<file path="src/rtl/sample_mode_sched.sv">
// -----------------------------------------------------------------------------
// sample_mode_sched
//
// Round-robin scheduler for the shared SHAKE-to-sample converter. Four
// requesters compete for the converter:
//   0 = sampleU, 1 = sampleA, 2 = sampleU sign, 3 = cpoly.
// For the granted job the block drives the converter mode, gates the SHAKE
// data strobe into it, and counts produced coefficients up to the job target.
// It then waits a fixed drain period, flushes the converter and reports done.
//
// Optional watchdog: define SCHED_TIMEOUT_EN to abort a RUN job that sees no
// counted strobe for TIMEOUT_CYC cycles. The abort sets the sticky err_o and
// still pulses done. Without the macro err_o is tied to 0.
//
// Ports:
//   clk, rst_n      clock, asynchronous active-low reset
//   req[3:0]        level request per mode, held until its done bit
//   u_i[5:0]        u parameter, latched at grant
//   shake_valid_i   SHAKE output word valid
//   a_flag_i        converter sampleA output strobe
//   u_flag_i        converter sampleU output strobe
//   c_flag_i        converter Chash address strobe
//   grant[3:0]      one-hot grant, high for the whole job
//   done[3:0]       one-cycle completion pulse per mode
//   busy            high in every state except IDLE
//   mode_o[1:0]     converter Din_mod
//   u_o[5:0]        latched u to converter inp_u
//   shake_en_o      squeeze enable to the SHAKE core
//   din_flag_o      shake_valid_i gated by shake_en_o
//   sample_rst_o    one-cycle converter flush pulse
//   coef_cnt_o[8:0] coefficients counted in the current job
//   err_o           watchdog abort sticky flag
// -----------------------------------------------------------------------------
module sample_mode_sched #(
  parameter int N_COEF    = 256,
  parameter int N_CPOLY   = 16,
  parameter int DRAIN_CYC = 8
`ifdef SCHED_TIMEOUT_EN
  ,
  parameter int TIMEOUT_CYC = 1024
`endif
) (
  input  logic       clk,
  input  logic       rst_n,
  input  logic [3:0] req,
  input  logic [5:0] u_i,
  input  logic       shake_valid_i,
  input  logic       a_flag_i,
  input  logic       u_flag_i,
  input  logic       c_flag_i,
  output logic [3:0] grant,
  output logic [3:0] done,
  output logic       busy,
  output logic [1:0] mode_o,
  output logic [5:0] u_o,
  output logic       shake_en_o,
  output logic       din_flag_o,
  output logic       sample_rst_o,
  output logic [8:0] coef_cnt_o,
  output logic       err_o
);

  typedef enum logic [2:0] {
    S_IDLE,
    S_SETUP,
    S_RUN,
    S_DRAIN,
    S_DONE
  } state_t;

  localparam int            DW         = $clog2(DRAIN_CYC) + 1;
  localparam logic [DW-1:0] DRAIN_LAST = DW'(DRAIN_CYC - 1);
  localparam logic [9:0]    TGT_COEF   = 10'(N_COEF);
  localparam logic [9:0]    TGT_CPOLY  = 10'(N_CPOLY);

  state_t        state, state_n;
  logic [3:0]    grant_n;
  logic [1:0]    mode_n;
  logic [5:0]    u_n;
  logic          shake_en_n;
  logic [8:0]    coef_n;
  logic [DW-1:0] drain_cnt, drain_n;
  logic [1:0]    rr, rr_n;
  logic          dropped, dropped_n;   // job ended by request withdrawal

  logic [1:0]    pick_idx;
  logic [1:0]    inc;
  logic [9:0]    cnt_sum;
  logic [9:0]    target;
  logic          reached;
  logic          req_held;
  logic          timeout;

  // First requester at or after the round-robin pointer, wrapping. Scanning
  // downward lets the lowest offset win.
  always_comb begin
    pick_idx = rr;
    for (int k = 3; k >= 0; k--) begin
      if (req[2'(rr + 2'(k))]) pick_idx = 2'(rr + 2'(k));
    end
  end

  // Only the strobe belonging to the granted mode counts; sampleU yields two
  // coefficients per strobe.
  always_comb begin
    unique case (mode_o)
      2'd0:    inc = u_flag_i ? 2'd2 : 2'd0;
      2'd1:    inc = {1'b0, a_flag_i};
      2'd2:    inc = {1'b0, u_flag_i};
      default: inc = {1'b0, c_flag_i};
    endcase
  end

  assign cnt_sum  = {1'b0, coef_cnt_o} + {8'd0, inc};
  assign target   = (mode_o == 2'd3) ? TGT_CPOLY : TGT_COEF;
  assign reached  = (cnt_sum >= target);
  assign req_held = |(req & grant);

`ifdef SCHED_TIMEOUT_EN
  localparam int            IW        = $clog2(TIMEOUT_CYC) + 1;
  localparam logic [IW-1:0] IDLE_LAST = IW'(TIMEOUT_CYC - 1);

  logic [IW-1:0] idle_cnt;
  logic          err_q;

  assign timeout = (state == S_RUN) && req_held && (inc == 2'd0) &&
                   (idle_cnt == IDLE_LAST);

  always_ff @(posedge clk or negedge rst_n) begin
    if (!rst_n) begin
      idle_cnt <= '0;
      err_q    <= 1'b0;
    end else begin
      if (state != S_RUN || inc != 2'd0) idle_cnt <= '0;
      else                               idle_cnt <= idle_cnt + IW'(1);
      if (timeout) err_q <= 1'b1;
    end
  end

  assign err_o = err_q;
`else
  assign timeout = 1'b0;
  assign err_o   = 1'b0;
`endif

  always_comb begin
    // NOTE: every next value defaults to its current value (or zero) before
    // the case, so no path leaves a signal unassigned and no latch is inferred.
    state_n    = state;
    grant_n    = grant;
    mode_n     = mode_o;
    u_n        = u_o;
    shake_en_n = shake_en_o;
    coef_n     = coef_cnt_o;
    drain_n    = '0;
    rr_n       = rr;
    dropped_n  = dropped;

    unique case (state)
      S_IDLE: begin
        if (|req) begin
          grant_n   = 4'b0001 << pick_idx;
          mode_n    = pick_idx;
          u_n       = u_i;
          coef_n    = '0;
          dropped_n = 1'b0;
          state_n   = S_SETUP;
        end
      end
      S_SETUP: begin
        if (!req_held) begin
          dropped_n = 1'b1;
          state_n   = S_DRAIN;
        end else begin
          shake_en_n = 1'b1;
          state_n    = S_RUN;
        end
      end
      S_RUN: begin
        if (!req_held) begin
          shake_en_n = 1'b0;
          dropped_n  = 1'b1;
          state_n    = S_DRAIN;
        end else if (reached) begin
          coef_n     = target[8:0];
          shake_en_n = 1'b0;
          state_n    = S_DRAIN;
        end else if (timeout) begin
          shake_en_n = 1'b0;
          state_n    = S_DRAIN;
        end else begin
          coef_n = cnt_sum[8:0];
        end
      end
      S_DRAIN: begin
        if (drain_cnt == DRAIN_LAST) state_n = S_DONE;
        else                         drain_n = drain_cnt + DW'(1);
      end
      S_DONE: begin
        grant_n = '0;
        rr_n    = mode_o + 2'd1;
        state_n = S_IDLE;
      end
      default: state_n = S_IDLE;
    endcase
  end

  always_ff @(posedge clk or negedge rst_n) begin
    if (!rst_n) begin
      state      <= S_IDLE;
      grant      <= '0;
      mode_o     <= '0;
      u_o        <= '0;
      shake_en_o <= 1'b0;
      coef_cnt_o <= '0;
      drain_cnt  <= '0;
      rr         <= '0;
      dropped    <= 1'b0;
    end else begin
      // NOTE: non-blocking assignments so every register samples the values
      // from before this edge, independent of statement order.
      state      <= state_n;
      grant      <= grant_n;
      mode_o     <= mode_n;
      u_o        <= u_n;
      shake_en_o <= shake_en_n;
      coef_cnt_o <= coef_n;
      drain_cnt  <= drain_n;
      rr         <= rr_n;
      dropped    <= dropped_n;
    end
  end

  assign busy         = (state != S_IDLE);
  assign done         = (state == S_DONE && !dropped) ? grant : 4'b0000;
  assign sample_rst_o = (state == S_DRAIN) && (drain_cnt == DRAIN_LAST);
  assign din_flag_o   = shake_valid_i & shake_en_o;

endmodule

</file>
<file path="config.mk">
export PLATFORM = asap7
export DESIGN_NAME = sample_mode_sched
export DESIGN_NICKNAME = d
export VERILOG_FILES = /design/src/rtl/sample_mode_sched.sv
export SDC_FILE = /design/constraint.sdc
export NUM_CORES = 1
export LEC_CHECK = 0
export BUFFER_PORTS_ARGS = -buffer_cell BUFx3_ASAP7_75t_R
export CORE_AREA = 1.5 1.5 10 10.2
export CORNER = TC
export DETAILED_ROUTE_END_ITERATION = 7
export DIE_AREA = 0 0 11.5 11.7
export PLACE_DENSITY = 0.73
export SKIP_LAST_GASP = 1
export SYNTH_ARGS = -nofsm -noshare
export SYNTH_HDL_FRONTEND = slang
export SYNTH_SLANG_ARGS = --single-unit
</file>
<file path="constraint.sdc">
# times in ps, capacitances in fF
create_clock -name clk -period 480 [get_ports clk]
set_clock_uncertainty 5 [all_clocks]
set_input_delay 96 -clock clk [delete_from_list [all_inputs] [get_ports clk]]
set_output_delay 96 -clock clk [all_outputs]
set_load 1 [all_outputs]
</file>
======== Word-level counts from Yosys, hierarchy flattened ========
Cells that the tools add are included.
cells by class
  add/sub/neg operators ................... 6
  $mul .................................... 0
  divide/modulo/power cells ............... 0
  $lt $le $gt $ge ......................... 5
  equality and inequality tests ........... 14
  shift operators ......................... 1
  mux-type cells .......................... 37
  bitwise operators ....................... 2
  reduce and logical (&&, ||, !) cells .... 19
operators by type and width
  kind                                                  number
  2-to-1 mux 9 bit                                      4
  one-hot mux 9 bit (2 select lines)                    1
  2-to-1 mux 4 bit                                      4
  < comparator 2 x 3 -> 1 bit (second input constant)   4
  2-to-1 mux 3 bit                                      4
  one-hot mux 3 bit (4 select lines)                    1
  AND reduction 3 bit                                   4
  adder 9 x 2 -> 10 bit                                 1
  greater-or-equal comparator 10 x 9 -> 1 bit           1
  2-to-1 mux 1 bit                                      10
  2-to-1 mux 2 bit                                      5
  inequality test 2 bit (second input constant)         5
  binary-select mux 1 bit (select 2 bit)                4
  one-hot mux 4 bit (2 select lines)                    1
  nonzero test 2 bit                                    4
  OR reduction 4 bit                                    2
  equality test 3 x 2 -> 1 bit (second input constant)  2
  one-hot mux 2 bit (3 select lines)                    1
  adder 2 x 1 -> 2 bit (second input constant)          2
  adder 2 bit (second input constant)                   2
  adder 4 x 1 -> 4 bit (second input constant)          1
  bitwise AND 4 bit                                     1
  equality test 2 bit (second input constant)           2
  equality test 4 x 3 -> 1 bit (second input constant)  1
  other kinds (14)                                      17
word-level totals
  register bits ........................... 32
  latch bits .............................. 0
  bits in writable memories ............... 0
  memory bits (read-only) ................. 0
  bits of input ports ..................... 16
  output and inout port bits .............. 30
  word-level logic and storage cells ...... 93
  memories ................................ 0

======== Logic depth before layout (Yosys ltp) ========
Gate-level depths: netlist of the first run.
  depth in word-level cells ............... 10
  mapped depth ............................ 13
  mapped depth without buffers ............ 12

======== Least setup slack after synthesis of the first run ========
Ideal clock, no wire load.
  kind .................................... input port to flip-flop
  from .................................... input port a_flag_i
  to ...................................... register coef_cnt_o[5]
  library setup time ...................... 18.8 ps
  arrival time ............................ 430.0 ps
  required time ........................... 456.2 ps
  path slack .............................. 26.2 ps
  cell stages on the path ................. 12
  path buffers ............................ 0
  path through ............................ AND2x2 -> AO21x1 -> OAI21x1 -> NOR2x1 -> FAx1 -> OR3x1 -> XNOR2x1 -> AND5x1 -> OA21x2 -> OA31x2 -> AND4x1 -> AO21x2
between the ends
  cells in the longest elaborated chain, start to end .. 6
RTL lines
  what                                         RTL line  text
  start: declaration                           48        input logic a_flag_i,
  one-hot mux 2 bit (3 select lines) *         106       unique case (mode_o)
  adder 9 x 2 -> 10 bit *                      114       assign cnt_sum = {1'b0, coef_cnt_o} + {8'd0, inc};
  greater-or-equal comparator 10 x 9 -> 1 bit  116       assign reached = (cnt_sum >= target);
  2-to-1 mux 9 bit *                           184       end else if (reached) begin
  2-to-1 mux 9 bit *                           180       if (!req_held) begin
  one-hot mux 9 bit (2 select lines) *         159       unique case (state)
  end signal: assignment                       227       coef_cnt_o <= coef_n;
  end: declaration                             59        output logic [8:0] coef_cnt_o,
Mark *: on every way between the ends. The rest lies on a longest branch, timed or not. The select of a mux whose other input is x is not followed.
A chain may end at the register's enable or synchronous reset.

======== Final worst setup path of the first run ========
  from .................................... register mode_o[1]
  to ...................................... register coef_cnt_o[5]
between the ends
  cells in the longest elaborated chain, start to end .. 7
  elaborated cells between the ends (all ways) .. 11
  classes of those cells .................. 1 x add/sub; 1 x order compare; 3 x eq/ne; 5 x mux; 1 x reduce/logical
RTL lines
  what                                         RTL line  text
  start: declaration                           54        output logic [1:0] mode_o,
  start signal: assignment                     224       mode_o <= mode_n;
  equality test 2 bit (tied with other cells)  106
  one-hot mux 2 bit (3 select lines)           106
  adder 9 x 2 -> 10 bit                        114
  greater-or-equal comparator 10 x 9 -> 1 bit  116
  2-to-1 mux 9 bit *                           184
  2-to-1 mux 9 bit *                           180
  one-hot mux 9 bit (2 select lines) *         159
Marks and branches as above.

==> results of run 1 <==
## power breakdown
part	total, mW	leakage [nW]	switching (mW)	internal [mW]
Combinational	0.158	21.5	0.0760	0.0820
Sequential	0.119	5.14	0.0228	0.0966
Clock	0.0464	0.716	0.0248	0.0216
## area by class of cell
class / count / area (um2) / share of cell area, %
well taps: 62 / 1.808 / 5.111
repair buffers: 46 / 4.024 / 11.38
tie cells: 33 / 1.443 / 4.081
inverters: 35 / 1.560 / 4.411
multi-input cells: 133 / 13.72 / 38.79
clock buffers: 8 / 0.6853 / 1.937
flip-flops and latches: 32 / 12.13 / 34.30
## logic make-up after synthesis
group | after synthesis | synth area share [%]
AOI/OAI and AO/OA | 59 | 23.57
other | 2 | 0.3128
xor gates and xnor gates | 3 | 1.773
and+or+nand+nor | 70 | 22.99
DFF | 32 | 43.38
buffers and inverters | 41 | 7.247
adders and majority gates | 1 | 0.7299
## metal layers
metal / wire, um / GRT usage (%) / vias up
M7: 0 / 0 / -
M6: 0 / 0 / 0
M5: 24 / 2.055 / 0
M4: 53 / 2.133 / 29
M3: 273 / 9.952 / 119
M2: 210 / 11.02 / 1165
M1: - / - / 823
## sequential cells by signal (all words and copies together) (netlist names)
name and cells:
coef_cnt_o 9, drain_cnt 4, dropped 1, grant 4, mode_o 2, rr 2
shake_en_o 1, state 3, u_o 6
## cell usage in the layout (no fill, tap or decap), drive strengths merged, types with 2 or more instances in the layout
cell and instances:
XNOR2 2, OR3 7, AND4 2, OR2 8
AO32 4, OAI21 4, AOI21 3, AND3 18
NOR2 16, AO22 7, OA21 11, AND2 8
NAND2 7, INV 35, OA211 3, AO221 2
OAI22 4, BUF 54, OR4 3, DFFASRHQN 32
TIEHI 32, AO21 20
## final timing paths
check / to / slack [ps]
min in group clk: grant[1] / 51
worst max register to register: coef_cnt_o[5] / 26
worst min-delay path: rr[0] / 45
max in group asynchronous: u_o[2] / 394
worst max-delay path: coef_cnt_o[5] / 26
worst min register to register: grant[1] / 51
## through the flow
step,instances,util [%]
finish,349,49.85
global route,349,49.85
CTS,349,49.85
detailed placement,341,48.88
global placement,341,48.88
floorplan,239,-
==> reports/results.tsv, run 1 <==
stage	metric	value	unit
synth	Syn. warnings	1	
critical_path	r2r startpoint	mode_o[1]	
status	status	finished clean	
power_and_ir_drop	Pleak	27.38	nW
job	max-cap violations	0	
routing	Vias	2136	
clock_tree	Resize count post-CTS	0	
critical_path	sum of buffers and inverters on the critical path	0	
routing	DRT antenna net count	0	
critical_path	cell family with most CP delay	simple AND/OR/NAND/NOR gates	
routing	final WL	562	um
clock_tree	CTS Sinks	32	
synth	mapped cell area	27.96	um2
global_routing	number of global-route vias before repair	1997	
critical_path	Max stage delay cell, worst path	DFFASRHQNx1	
clock_tree	CTS Buf Count	5	
layout	share of cells above drive strength 1	33.80	%
timing	final slew viol count	0	
timing	Max Freq	2202	MHz
synth	syn avg cell area	0.1344	um2
synth	area leader, netlist	DFFASRHQNx1	
clock_tree	CTS root buffer	BUFx2	
critical_path	type of origin of the critical path	register	
critical_path	Required @ worst endpoint	509	ps
critical_path	Setup CP Type	register to register	
global_routing	Overflow after GRT	0	
critical_path	CP Cell Sequence	AND2x2 -> AO21x1 -> OAI21x1 -> NOR2x1 -> FAx1 -> OR3x1 -> XNOR2x1 -> AND5x1 -> OA21x2 -> OA31x2 -> AND4x1 -> AO21x2	
critical_path	Reg2Reg Depth	12	
synth	Synth Instances	208	
floorplanning	DIE AREA	134.6	um2
floorplanning	Ports	46	
clock_tree	post-CTS setup buffers	0	
timing	RSZ-0062 raised after global routing	false	
critical_path	Largest stage delay, worst path	82	ps
synth	Yosys top cell area share	43.38	%
clock_tree	CTS tree	built	
timing	period utilization	94.60	%
layout	antenna cells	0	
critical_path	critical path endpoint category	register	
synth	most numerous cell in the Yosys netlist	INVx1	
clock_tree	Clock Pin Slew Worst Setup and Hold Paths	29	ps
routing	post-DR vias/cell	6.120	
clock_tree	Post-CTS Hold Fix Bufs	0	
synth	sequential element share of the synthesized area	43.38	%
layout	Fill cells	378	
synth	Yosys cell types	37	
synth	count of state elements after synthesis	32	
layout	Synth-to-Final Area Change	26.49	%
global_routing	largest net degree at the start of global routing	33	
power_and_ir_drop	Final Total Pwr	0.3239	mW
timing	hold_ws	45.03	ps
routing	# DRC	0	
min_path	HP Class	input pin to async pin	
global_routing	global-route usage over all layers	5.132	%
critical_path	CP Launch Point	mode_o[1]	
timing	Tmin final	454.1	ps
layout	final instance area	35.37	um2
floorplanning	Starting Density	39.41	%
timing	setup TNS	0	ps
timing	Slew @ Worst Pin	101.0	ps
routing	DRT Pass-1 Iters	3	
floorplanning	Die X	11.50	um
power_and_ir_drop	Cell Pwr Density	9156	nW/um2
timing	Max-slew headroom	68.43	%
clock_tree	CTS max path bufs	2	
synth	commonest cells in the netlist	INVx1 (33), DFFASRHQNx1 (32), AO21x1 (19)	
placed_design	PortBufs	44	
floorplanning	placeable core area	70.96	um2
routing	initial DRC count	58	
timing	Final Hold Fails	0	
synth	asr flop ratio synth	100.0	%
layout	Nets	303	
placed_design	Post-Place Setup Slack	12.99	ps
critical_path	Crit path arrival time	483	ps
critical_path	worst-path fanout max	9	
clock_tree	Worst-Skew Late Latency	50	ps
synth	Synth area leaders	DFFASRHQNx1 (43%), AO21x1 (5.9%), AND3x1 (5.6%)	
routing	drt wl/cell	1.610	um
clock_tree	CTS H-tree depth	2	
timing	setup violators final	0	
critical_path	Crit path depth	12	
timing	setup ws final	25.91	ps
placed_design	Detailed Place HPWL	448	um
floorplanning	Die Y	11.70	um
floorplanning	Site Rows	31	
placed_design	GPL Wtd Cong	0.5524	
global_routing	global-route wire length before repair	905	um
placed_design	DP Area	34.69	um2
power_and_ir_drop	Peak VDD IR	2.089	mV
synth	Synth Flop Type	DFFASRHQNx1	
No activity file was read; power rests on OpenSTA's default activity.
==> run 2: changes to the inputs <==
- PLACE_DENSITY: 0.73 -> unset
==> reports/results.tsv, run 2 (synthesis gave the netlist of run 1 again) <==
stage	metric	value	unit
placed_design	Detailed Place HPWL	443.7	um
layout	commonest non-fill, non-tap cell in the layout	BUFx3	
placed_design	PortBufs	44	
critical_path	sum of buffers and inverters on the critical path	0	
placed_design	Placed Instances	341	
layout	FF/Latch Area	12.13	um2
power_and_ir_drop	Cell Pwr Density	9296	nW/um2
routing	M4 WL	53	um
critical_path	Required @ worst endpoint	512	ps
layout	area of the multi-input gates	13.72	um2
timing	setup ws final	30.15	ps
routing	WL M3	275	um
routing	final WL	569	um
clock_tree	CTS tree	built	
layout	share of cells above drive strength 1	33.80	%
routing	Vias	2120	
layout	Largest register FFs	9	
global_routing	largest net degree at the start of global routing	33	
routing	routed length on M2	218	um
timing	final slew viol count	0	
timing	setup violators final	0	
global_routing	number of global-route vias before repair	1954	
timing	RSZ-0062 raised after global routing	false	
power_and_ir_drop	Pleak	27.55	nW
critical_path	Setup CP Type	register to register	
global_routing	global-route wire length before repair	920	um
clock_tree	CTS root buffer	BUFx2	
critical_path	worst-path fanout max	9	
critical_path	CP Launch Point	mode_o[1]	
timing	Slew @ Worst Pin	103.3	ps
layout	Regs by FF count	coef_cnt_o: 9 flops, u_o: 6 flops	
layout	non-filler instance count after layout	349	
critical_path	CP Capture Point	coef_cnt_o[5]	
layout	Nets	303	
layout	Synth-to-Final Area Change	26.85	%
clock_tree	Worst-Skew Late Latency	52	ps
floorplanning	Ports	46	
layout	fin util	49.99	%
routing	DRT Pass-1 Iters	3	
critical_path	Crit path depth	12	
clock_tree	post-CTS setup buffers	0	
clock_tree	CTS Sinks	32	
timing	setup TNS	0	ps
critical_path	Crit path arrival time	482	ps
global_routing	Overflow after GRT	0	
clock_tree	Clock Pin Slew Worst Setup and Hold Paths	30	ps
floorplanning	Starting Density	39.41	%
status	status	finished clean	
min_path	HP Class	input pin to async pin	
floorplanning	Die Y	11.70	um
power_and_ir_drop	Peak VDD IR	1.781	mV
critical_path	Largest stage delay, worst path	82	ps
routing	initial DRC count	41	
critical_path	critical path endpoint category	register	
timing	period utilization	93.72	%
timing	Max-slew headroom	67.72	%
routing	post-DR vias/cell	6.074	
timing	Max Freq	2223	MHz
layout	Reg with most FFs	coef_cnt_o	
critical_path	CP Cell Sequence	AND2x2 -> AO21x1 -> OAI21x1 -> NOR2x1 -> FAx1 -> OR3x1 -> XNOR2x1 -> AND5x1 -> OA21x2 -> OA31x2 -> AND4x1 -> AO21x2	
floorplanning	Site Rows	31	
critical_path	Reg2Reg Depth	12	
critical_path	Register-to-Register Setup Slack	30	ps
floorplanning	DIE AREA	134.6	um2
layout	Fill cells	427	
critical_path	type of origin of the critical path	register	
clock_tree	CTS Buf Count	5	
clock_tree	CTS max path bufs	2	
routing	highest routed layer	M5	
timing	Tmin final	449.8	ps
floorplanning	Die X	11.50	um
critical_path	Max stage delay cell, worst path	DFFASRHQNx1	
placed_design	GPL Wtd Cong	0.5400	
routing	# DRC	0	
layout	antenna cells	0	
floorplanning	placeable core area	70.96	um2
critical_path	R2R Path End	coef_cnt_o[5]	
clock_tree	Post-CTS Hold Fix Bufs	0	
clock_tree	CTS H-tree depth	2	
routing	drt wl/cell	1.630	um
placed_design	Post-Place Setup Slack	11.97	ps
critical_path	cell family with most CP delay	simple AND/OR/NAND/NOR gates	
critical_path	r2r startpoint	mode_o[1]	
global_routing	global-route usage over all layers	5.125	%
clock_tree	Resize count post-CTS	0	
timing	Final Hold Fails	0	
layout	commonest cells after routing, fill and taps aside	BUFx3 (46), INVx1 (33), DFFASRHQNx1 (32), TIEHIx1 (32), AO21x1 (19)	
routing	DRT antenna net count	0	
job	max-cap violations	0	
run 2: worst min-delay path by stage:
stage | from | end | slack [ps] | cells past startpoint
after floorplan | grant[3] | grant[3] | 50 | 1
after global placement | grant[3] | grant[3] | 52 | 1
after detailed placement | grant[3] | grant[3] | 52 | 1
after CTS | rst_n | coef_cnt_o[0] | 46 | 1
after global routing | rst_n | rr[1] | 43 | 1
final | rst_n | rr[1] | 43 | 1
run 2: layer usage:
| layer | track usage (%) | vias up |
|---|---|---|
| M7 | 0 | - |
| M6 | 0 | 0 |
| M3 | 9.861 | 123 |
| M5 | 1.472 | 0 |
| M4 | 2.279 | 29 |
| M1 | - | 823 |
| M2 | 11.46 | 1145 |
run 2: power by group:
group | switching, mW | internal, mW | leakage, nW | total, mW
Clock | 0.0273 | 0.0253 | 0.895 | 0.0526
Combinational | 0.0758 | 0.0820 | 21.5 | 0.158
Sequential | 0.0228 | 0.0965 | 5.14 | 0.119
run 2: area by class of cell:
type	count	share of cell area, %
well taps	62	5.097
repair buffers	46	11.34
tie cells	33	4.069
inverters	35	4.398
flip-flops and latches	32	34.20
clock buffers	7	2.014
multi-input cells	133	38.68
clock inverters	1	0.2055
run 2: per-stage QoR:
step | area (um2) | power, mW | hold slack (ps)
2_1_floorplan | 29.32 | 0.2376 | 50.13
3_3_place_gp | 34.69 | 0.2800 | 51.89
3_5_place_dp | 34.69 | 0.2803 | 51.87
4_1_cts | 35.47 | 0.3323 | 46.46
5_1_grt | 35.47 | 0.3439 | 42.94
6_report | 35.47 | 0.3298 | 43.48
==> run 3: changes to the inputs <==
- ABC_AREA: unset -> 1
- CORE_AREA: 1.5 1.5 10 10.2 -> 1.5 1.5 10.6 10.8
- DIE_AREA: 0 0 11.5 11.7 -> 0 0 12.1 12.3
==> reports/results.tsv, run 3 <==
stage	metric	value	unit
synth	Synth area leaders	DFFASRHQNx1 (38%), INVx1 (7.0%), NOR2x1 (6.8%)	
floorplanning	DIE AREA	148.8	um2
synth	Synth Instances	249	
layout	Reg with most FFs	coef_cnt_o	
min_path	HP Class	input pin to async pin	
critical_path	Max stage delay cell, worst path	DFFASRHQNx1	
routing	drt wl/cell	1.462	um
critical_path	Required @ worst endpoint	510	ps
clock_tree	CTS Sinks	32	
timing	Max-slew headroom	65.40	%
floorplanning	Die X	12.10	um
critical_path	Setup CP Type	register to register	
layout	share of cells above drive strength 1	25.15	%
timing	Slew @ Worst Pin	110.7	ps
clock_tree	post-CTS setup buffers	0	
placed_design	DP Area	38.75	um2
routing	post-DR vias/cell	5.523	
floorplanning	placeable core area	83.28	um2
synth	Yosys top cell area share	37.85	%
global_routing	global-route usage over all layers	5.000	%
layout	commonest cells after routing, fill and taps aside	INVx1 (51), BUFx3 (47), DFFASRHQNx1 (32), TIEHIx1 (32), NOR2x1 (25)	
synth	sequential element share of the synthesized area	37.85	%
timing	Tmin final	415.5	ps
critical_path	CP Cell Sequence	NOR2x2 -> INVx2 -> NOR2x2 -> NOR3x2 -> FAx1 -> INVx1 -> AND3x1 -> XOR2x2 -> INVx1 -> OAI21x1 -> OAI21x1 -> NAND2x1 -> OAI21x1 -> NOR2x1 -> NOR2x2	
synth	syn avg cell area	0.1287	um2
clock_tree	Post-CTS Hold Fix Bufs	0	
job	max-cap violations	0	
synth	Synth Flop Type	DFFASRHQNx1	
synth	most numerous cell in the Yosys netlist	INVx1	
routing	DRT antenna net count	0	
placed_design	PortBufs	44	
timing	period utilization	86.57	%
routing	DRT Pass-1 Iters	3	
layout	antenna cells	0	
floorplanning	Die Y	12.30	um
power_and_ir_drop	Pleak	28.68	nW
clock_tree	CTS Buf Count	5	
clock_tree	Worst-Skew Late Latency	51	ps
power_and_ir_drop	Cell Pwr Density	10020	nW/um2
synth	area leader, netlist	DFFASRHQNx1	
clock_tree	CTS max path bufs	2	
status	status	finished clean	
floorplanning	Starting Density	38.48	%
layout	commonest non-fill, non-tap cell in the layout	INVx1	
timing	hold_ws	47.74	ps
routing	# DRC	0	
layout	Nets	346	
critical_path	Largest stage delay, worst path	94	ps
placed_design	Detailed Place HPWL	489.2	um
clock_tree	CTS tree	built	
global_routing	largest net degree at the start of global routing	33	
synth	Syn. warnings	1	
placed_design	GPL Wtd Cong	0.5205	
routing	Vias	2198	
critical_path	critical path endpoint category	register	
clock_tree	CTS H-tree depth	2	
synth	mapped cell area	32.05	um2
critical_path	Crit path arrival time	445	ps
critical_path	worst-path fanout max	7	
clock_tree	CTS root buffer	BUFx2	
global_routing	Overflow after GRT	0	
power_and_ir_drop	Peak VDD IR	2.081	mV
clock_tree	Clock Pin Slew Worst Setup and Hold Paths	31	ps
clock_tree	Resize count post-CTS	0	
routing	final WL	582	um
layout	non-filler instance count after layout	398	
routing	initial DRC count	38	
floorplanning	Site Rows	34	
timing	Max Freq	2406	MHz
timing	RSZ-0062 raised after global routing	false	
synth	Yosys cell types	31	
layout	Largest register FFs	9	
layout	final instance area	39.44	um2
floorplanning	Ports	46	
layout	Synth-to-Final Area Change	23.07	%
placed_design	Placed Instances	390	
timing	final slew viol count	0	
critical_path	type of origin of the critical path	register	
global_routing	number of global-route vias before repair	2157	
synth	count of state elements after synthesis	32	
synth	asr flop ratio synth	100.0	%
timing	Final Hold Fails	0	
timing	setup TNS	0	ps
global_routing	global-route wire length before repair	995	um
synth	commonest cells in the netlist	INVx1 (51), DFFASRHQNx1 (32), NOR2x1 (25)	
timing	setup violators final	0	
layout	Regs by FF count	coef_cnt_o: 9 flops, u_o: 6 flops	
run 3: cell count changes after synthesis, sizes merged, moves of 4 or more:
cell | previous run | this run
INV | 35 | 54
NAND2 | 7 | 22
NOR2 | 16 | 28
OA21 | 11 | 1
AOI21 | 3 | 12
OAI21 | 4 | 13
OR2 | 8 | 0
AO22 | 7 | 1
OR3 | 7 | 2
XOR2 | 1 | 6
AND2 | 8 | 12
OAI22 | 4 | 8
run 3: final cells by class:
type	count	area (um2)
Fill cell	461	43.84
Multi-Input combinational cell	156	16.68
Sequential cell	32	12.13
Timing Repair Buffer	47	4.112
Inverter	54	2.406
Tap cell	68	1.983
Tie cell	33	1.443
Clock buffer	8	0.6853
run 3: worst paths after layout:
check | depth (start not counted) | startpoint | slack, ps | end
max in group asynchronous | 1 | rst_n | 394 | grant[1]
worst min-delay path | 1 | rst_n | 48 | coef_cnt_o[5]
worst max register to register | 15 | mode_o[0] | 64 | shake_en_o
worst max-delay path | 15 | mode_o[0] | 64 | shake_en_o
min in group clk | 1 | grant[0] | 52 | grant[0]
worst min register to register | 1 | grant[0] | 52 | grant[0]
run 3: per-stage QoR:
| step | utilization, % | total power, mW | worst slack (ps) |
|---|---|---|---|
| after floorplan | - | 0.3081 | 99.71 |
| after global placement | 46.53 | 0.3511 | 62.52 |
| after detailed placement | 46.53 | 0.3529 | 59.14 |
| after CTS | 47.36 | 0.3994 | 64.37 |
| after global routing | 47.36 | 0.4159 | 44.96 |
| final | 47.36 | 0.3952 | 64.45 |
run 3: critical path: cells and delay by family, from the launching register on:
| kind | cells | cell delay (ps) |
|---|---|---|
| xor+xnor | 1 | 30 |
| buf+inv | 3 | 46 |
| flops | 1 | 94 |
| simple gates | 7 | 142 |
| compound gates | 3 | 53 |
| fa+ha+maj | 1 | 27 |
run 3: per-layer routing:
layer,GRT usage (%),routed length (um)
M2,10.75,235
M3,10.04,279
M4,2.118,41
M5,1.440,26
M6,0,0
M7,0,0
run 3: kinds of logic after synthesis:
logic type               synth area share, %
AND/OR/NAND/NOR                        27.66
buffers and inverters                  9.827
AO/OA/AOI/OAI                          20.20
flip-flops                             37.85
XOR/XNOR                               3.549
other                                 0.2730
adder cells (fa/ha/maj)               0.6369
run 3: report_power, final:
part | switching (mW) | internal (mW) | leakage, nW
Clock | 0.0258 | 0.0216 | 0.716
Combinational | 0.123 | 0.0948 | 22.8
Sequential | 0.0280 | 0.102 | 5.21
